--- config.mk ---
export PLATFORM = asap7
export DESIGN_NAME = tia_horizontal_counter
export DESIGN_NICKNAME = d
export VERILOG_FILES = /design/src/rtl/tia_pkg.sv /design/src/rtl/tia_lfsr6.sv /design/src/rtl/tia_horizontal_counter.sv
export SDC_FILE = /design/constraint.sdc
export NUM_CORES = 1
export LEC_CHECK = 0
export BUFFER_PORTS_ARGS = -buffer_cell BUFx2_ASAP7_75t_R
export CAP_MARGIN = 30
export CORE_UTILIZATION = 54
export CORNER = TC
export DETAILED_ROUTE_END_ITERATION = 10
export GPL_ROUTABILITY_DRIVEN = 0
export PLACE_DENSITY = 0.87
export SYNTH_ARGS = -nofsm -noshare
export SYNTH_HDL_FRONTEND = slang
export SYNTH_SLANG_ARGS = --single-unit
--- constraint.sdc ---
# times in ps, capacitances in fF
create_clock -name clk -period 260 [get_ports clk]
set_input_delay 52 -clock clk [delete_from_list [all_inputs] [get_ports clk]]
set_output_delay 52 -clock clk [all_outputs]
set_load 2 [all_outputs]
--- src/rtl/tia_pkg.sv ---
`default_nettype none
// +--------------------------------------------------------------------------+
// | Module      : tia_pkg                                                    |
// | Description : Shared constants, types and LFSR helpers for the TIA       |
// |               horizontal timing chain and the object position counters.  |
// | Revision    : 1.0  initial release                                       |
// +--------------------------------------------------------------------------+
package tia_pkg;

   // Counter geometry
   localparam int C_LFSR_W   = 6;
   localparam int C_PHASE_W  = 2;
   localparam int C_WRAP_IDX = 56;

   typedef logic [C_LFSR_W-1:0]  lfsr_t;
   typedef logic [C_PHASE_W-1:0] phase_t;

   // Phase values of interest within one 4-clk counter slot
   localparam phase_t C_PHASE_PHI1    = 2'd0;
   localparam phase_t C_PHASE_PHI2    = 2'd2;
   localparam phase_t C_PHASE_PRE_ADV = 2'd2;
   localparam phase_t C_PHASE_ADV     = 2'd3;
   localparam phase_t C_PHASE_STEP    = 2'd1;

   // LFSR codes for the count indices that the horizontal decodes care about
   localparam lfsr_t C_CODE_N0   = 6'b000000;  // line start, hblank on
   localparam lfsr_t C_CODE_N4   = 6'b001111;  // hsync on
   localparam lfsr_t C_CODE_N8   = 6'b111011;  // hsync off, colour burst on
   localparam lfsr_t C_CODE_N12  = 6'b111100;  // colour burst off
   localparam lfsr_t C_CODE_N16  = 6'b001110;  // hblank off (normal)
   localparam lfsr_t C_CODE_N18  = 6'b111010;  // hblank off (HMOVE extended)
   localparam lfsr_t C_CODE_WRAP = 6'b001010;  // index 56, last slot of a line

   // Raw polynomial step with XNOR feedback (all-ones is the lockup state)
   function automatic lfsr_t lfsr_step(input lfsr_t q);
      return {q[C_LFSR_W-2:0], q[C_LFSR_W-1] ~^ q[C_LFSR_W-2]};
   endfunction

   // Step including the early wrap: the wrap code reloads the start code
   function automatic lfsr_t lfsr_next(input lfsr_t q);
      return (q == C_CODE_WRAP) ? C_CODE_N0 : lfsr_step(q);
   endfunction

endpackage
`default_nettype wire

--- src/rtl/tia_lfsr6.sv ---
`default_nettype none
// +--------------------------------------------------------------------------+
// | Module      : tia_lfsr6                                                  |
// | Description : 6-bit polynomial counter with 57-state early wrap. Shared  |
// |               by the horizontal counter and object position counters.    |
// | Revision    : 1.0  initial release                                       |
// +--------------------------------------------------------------------------+
module tia_lfsr6
   import tia_pkg::*;
(
   input  logic                clk,
   input  logic                reset,
   input  logic                clear,
   input  logic                advance,
   output logic [C_LFSR_W-1:0] q
);

   lfsr_t r_q;

   // Counter state: clear wins over advance so a resync always lands on the start code
   always_ff @(posedge clk or posedge reset) begin
      if (reset) begin
         r_q <= C_CODE_N0;
      end else if (clear) begin
         r_q <= C_CODE_N0;
      end else if (advance) begin
         r_q <= lfsr_next(r_q);
      end
   end

   assign q = r_q;

endmodule
`default_nettype wire

--- src/rtl/tia_horizontal_counter.sv ---
`default_nettype none
// +--------------------------------------------------------------------------+
// | Module      : tia_horizontal_counter                                     |
// | Description : TIA horizontal timing: 4-phase clock divider, 57-slot      |
// |               polynomial line counter, registered hsync/hblank/cburst    |
// |               decodes, HMOVE blank extension and end-of-line strobe.     |
// | Revision    : 1.0  initial release                                       |
// +--------------------------------------------------------------------------+
module tia_horizontal_counter
   import tia_pkg::*;
(
   input  logic                clk,
   input  logic                reset,
   input  logic                rsyn,
   input  logic                hmove,
   output logic                hphi1,
   output logic                hphi2,
   output logic [C_LFSR_W-1:0] hcount,
   output logic                hsync,
   output logic                hblank,
   output logic                cburst,
   output logic                line_end
);

   phase_t r_phase;
   logic   r_hmove_latch;
   logic   r_hblank;
   logic   r_hsync;
   logic   r_cburst;
   logic   r_line_end;

   lfsr_t  w_hcount;
   lfsr_t  w_next_code;
   logic   w_advance;
   logic   w_enter_n0;
   logic   w_pre_line_end;

   // Advance only in the last phase slot; a resync pre-empts the advance
   assign w_advance      = (r_phase == C_PHASE_ADV) && !rsyn;
   // Code the counter is about to enter, used so decodes register on the same edge
   assign w_next_code    = lfsr_next(w_hcount);
   assign w_enter_n0     = w_advance && (w_next_code == C_CODE_N0);
   // One clk before the final slot of the line, so line_end lines up with it
   assign w_pre_line_end = (r_phase == C_PHASE_PRE_ADV) && (w_hcount == C_CODE_WRAP) && !rsyn;

   // Phase divider: free-running modulo 4, parked at 0 while resync is held
   always_ff @(posedge clk or posedge reset) begin
      if (reset) begin
         r_phase <= '0;
      end else if (rsyn) begin
         r_phase <= '0;
      end else begin
         r_phase <= r_phase + C_PHASE_STEP;
      end
   end

   tia_lfsr6 u_lfsr (
      .clk     (clk),
      .reset   (reset),
      .clear   (rsyn),
      .advance (w_advance),
      .q       (w_hcount)
   );

   // HMOVE latch: any strobe sets it; the line wrap clears it unless a strobe lands there too
   always_ff @(posedge clk or posedge reset) begin
      if (reset) begin
         r_hmove_latch <= 1'b0;
      end else if (hmove) begin
         r_hmove_latch <= 1'b1;
      end else if (w_enter_n0) begin
         r_hmove_latch <= 1'b0;
      end
   end

   // Horizontal blank: on at line start, off at index 16 or 18 when HMOVE is pending
   always_ff @(posedge clk or posedge reset) begin
      if (reset) begin
         r_hblank <= 1'b1;
      end else if (rsyn) begin
         r_hblank <= 1'b1;
      end else if (w_advance) begin
         if (w_next_code == C_CODE_N0) begin
            r_hblank <= 1'b1;
         end else if ((w_next_code == C_CODE_N16) && !r_hmove_latch) begin
            r_hblank <= 1'b0;
         end else if ((w_next_code == C_CODE_N18) && r_hmove_latch) begin
            r_hblank <= 1'b0;
         end
      end
   end

   // Horizontal sync window: indices 4 through 7
   always_ff @(posedge clk or posedge reset) begin
      if (reset) begin
         r_hsync <= 1'b0;
      end else if (rsyn) begin
         r_hsync <= 1'b0;
      end else if (w_advance) begin
         if (w_next_code == C_CODE_N4) begin
            r_hsync <= 1'b1;
         end else if (w_next_code == C_CODE_N8) begin
            r_hsync <= 1'b0;
         end
      end
   end

   // Colour-burst gate window: indices 8 through 11
   always_ff @(posedge clk or posedge reset) begin
      if (reset) begin
         r_cburst <= 1'b0;
      end else if (rsyn) begin
         r_cburst <= 1'b0;
      end else if (w_advance) begin
         if (w_next_code == C_CODE_N8) begin
            r_cburst <= 1'b1;
         end else if (w_next_code == C_CODE_N12) begin
            r_cburst <= 1'b0;
         end
      end
   end

   // End-of-line strobe: high for the single clk at the last phase of index 56
   always_ff @(posedge clk or posedge reset) begin
      if (reset) begin
         r_line_end <= 1'b0;
      end else begin
         r_line_end <= w_pre_line_end;
      end
   end

   assign hphi1    = (r_phase == C_PHASE_PHI1);
   assign hphi2    = (r_phase == C_PHASE_PHI2);
   assign hcount   = w_hcount;
   assign hsync    = r_hsync;
   assign hblank   = r_hblank;
   assign cburst   = r_cburst;
   assign line_end = r_line_end;

endmodule
`default_nettype wire

==> results.sh <==
export IMPL_die_area_um2=43.5
export IMPL_die_y_um=6.59
export IMPL_layout_drive_gt1_share_pct=36.0
export IMPL_grt_setup_unrepaired="false"
export IMPL_period_minus_slack_ps=246
export IMPL_worst_slew_pin_slew_ps=113
export IMPL_core_um2=19.6
export IMPL_ir_worst_vdd_mv=2.72
export IMPL_setup_viol=0
export IMPL_synth_xor_area_share_pct=1.54
export IMPL_stdcell_count=143
export IMPL_clockBufferDepth=2
export IMPL_wl_per_cell_um=1.50
export IMPL_place_area_um2=13.8
export IMPL_crit_path_cell_trace="BUFx3 -> INVx1 -> BUFx2"
export IMPL_numPortBuffers=15
export IMPL_firstDrtPassIters=4
export IMPL_finalNetCount=116
export IMPL_cp_max_fo=7
export IMPL_syn_area_um2=11.4
export IMPL_rows=16
export IMPL_synthFlopType="DFFASRHQNx1"
export IMPL_postCtsSetupBuffers=0
export IMPL_diodes=0
export IMPL_post_route_period_util_pct=94.5
export IMPL_clock_latency_ps=42
export IMPL_mostFrequentLayoutCells="BUFx2, INVx1, DFFASRHQNx1, TIEHIx1, OAI22x1"
export IMPL_clock_root_buffer="BUFx2"
export IMPL_synth_distinct_cells=28
export IMPL_hp_class="primary input to register"
export IMPL_grt_pass1_wl_um=359
export IMPL_grt_use_total_pct=6.78
export IMPL_postCtsHoldBufs=0
export IMPL_post_cts_resized=0
export IMPL_max_stage_delay_ps=85
export IMPL_crit_required_ps=208
export IMPL_drv_slew=0
export IMPL_dp_cells=139
export IMPL_post_route_cell_area_um2=14.1
export IMPL_htree_levels=1
export IMPL_final_common_cell="BUFx2"
export IMPL_yosysSeqAreaShare_pct=43.3
export IMPL_hold_depth=2
export IMPL_grt_pass1_vias=788
export IMPL_r2r_cells=4
export IMPL_wl_um=215
export IMPL_leakage_nw=10.6
export IMPL_p_per_area_nw_per_um2=6190
export IMPL_num_fill_cells=103
export IMPL_max_cap_viol_count=0
export IMPL_setup_tns_final_ps=0
export IMPL_dpl_worst_slack_ps=32.5
export IMPL_drtIter0Drc=35
export IMPL_grt_overflow_total=0
export IMPL_worst_slack_ps=14.4
export IMPL_vias_per_cell=5.82
export IMPL_drtAntennaViolNets=0
export IMPL_synth_simple_gate_area_share_pct=22.0
export IMPL_die_w_um=6.59
export IMPL_io_pins=16
export IMPL_synthArstFlopShare_pct=100
export IMPL_syn_inst=80
export IMPL_numClockSinks=13
export IMPL_start_util_pct=58.1
export IMPL_cts_made_buffers=3
export IMPL_r2r_start="u_lfsr.q[3]"
export IMPL_num_vias=832
export IMPL_hold_start="rsyn"
export IMPL_area_growth_pct=23.8
export IMPL_startpoint_type="register"
export IMPL_critPathArrivalTime_ps=194
export IMPL_clk_pin_slew_ps=25
export IMPL_min_to="hsync"
export IMPL_syn_area_per_cell_um2=0.142
export IMPL_reg2reg_setup_slack_ps=26
export IMPL_relSlewSlack_pct=64.8
export IMPL_ys_ff_latch=13
export IMPL_r2r_end="u_lfsr.q[0]"
export IMPL_status="complete, no violations"
export IMPL_hold_viol=0
export IMPL_fmax_mhz=4070
export IMPL_drc_errors=0
export IMPL_cts_tree="done"
export IMPL_worstSetupPathType="register to primary output"
export IMPL_grt_max_degree=14
export IMPL_yosys_warnings=1
export IMPL_synth_compound_area_share_pct=20.1
export IMPL_slowest_stage="DFFASRHQNx1"
export IMPL_cp_end_kind="primary output"
export IMPL_synth_comb_area_leader="simple AND/OR/NAND/NOR gates"
export IMPL_seq_area_um2=4.93
export IMPL_dp_hpwl_um=171
export IMPL_synthAdderAreaFrac_pct=0
export IMPL_finClkSkew_ps=3.35
export IMPL_multi_input_area_um2=4.97
[flip-flops by register name, summed over array words and instances, names as in the netlist]
signal and flops:
hblank 1, cburst 1, r_phase 2, hsync 1
r_hmove_latch 1, line_end 1, u_lfsr.q 6
[per-layer routing]
| metal | wire length [µm] | up-vias | part of all wire [%] | track usage [%] |
|---|---|---|---|---|
| M6 | 0 | 0 | 0 | 0 |
| M3 | 113 | 59 | 53 | 14.1 |
| M4 | 24 | 13 | 11 | 2.77 |
| M2 | 69 | 442 | 32 | 13.4 |
| M7 | 0 | - | 0 | 0 |
| M1 | - | 318 | - | - |
| M5 | 8 | 0 | 3.7 | 2.84 |
[final cells by class]
type                    instances  share of cell area, %
inverters                      16                   5.17
flip-flops and latches         13                   35.0
well taps                      32                   6.62
clock buffers                   4                   2.07
repair buffers                 21                   11.9
multi-input cells              44                   35.3
tie cells                      13                   4.03
[metrics by stage]
step	utilization [%]	hold slack (ps)	power, mW
floorplan	-	46.6	0.0490
global placement	70.5	59.1	0.0532
detailed placement	70.5	60.6	0.0533
CTS	71.9	21.1	0.0872
global route	71.9	21.2	0.0903
finish	71.9	22.1	0.0872
[how the worst max path moves through the flow]
stage | cells past startpoint | slack (ps) | start | to
finish | 3 | 14 | u_lfsr.q[0] | hcount[0]
global route | 3 | 6 | u_lfsr.q[0] | hcount[0]
CTS | 3 | 14 | u_lfsr.q[0] | hcount[0]
floorplan | 5 | 29 | u_lfsr.q[4] | hsync
detailed placement | 4 | 32 | u_lfsr.q[3] | u_lfsr.q[0]
global placement | 4 | 35 | u_lfsr.q[3] | u_lfsr.q[0]
[report_power, final]
group | switching, mW | internal, mW | total, mW
Clock | 0.0194 | 0.0156 | 0.0350
Combinational | 0.00869 | 0.00504 | 0.0137
Sequential | 0.000964 | 0.0375 | 0.0385
Total | 0.0290 | 0.0582 | 0.0872
[worst max-delay path, delay by kind of cell, from the launching register on]
family | cells | cell delay (ps)
DFF | 1 | 85
buffers and inverters | 3 | 67
[cell usage after synthesis, types with 2 or more instances]
| master | instances | area share [%] |
|---|---|---|
| INVx1 | 14 | 5.4 |
| DFFASRHQNx1 | 13 | 43 |
| OAI22x1 | 6 | 7.7 |
| AND2x2 | 5 | 3.8 |
| AND3x1 | 3 | 2.3 |
| BUFx6f | 3 | 3.8 |
| NAND2x1 | 3 | 2.3 |
| NOR2x1 | 3 | 2.3 |
| OA211x2 | 3 | 3.1 |
| OR3x1 | 3 | 2.3 |
| AND4x1 | 2 | 1.8 |
| AO221x1 | 2 | 2.6 |
| INVx2 | 2 | 1.0 |
| OAI21x1 | 2 | 2.0 |
| OR2x2 | 2 | 1.5 |
| OR5x1 | 2 | 2.0 |
[cell families after synthesis]
group                  after synthesis
AO/OA/AOI/OAI                       17
XOR/XNOR                             1
buffers and inverters               22
flip-flops                          13
other                                1
AND/OR/NAND/NOR                     26
Power figures use the tool's default switching activity.
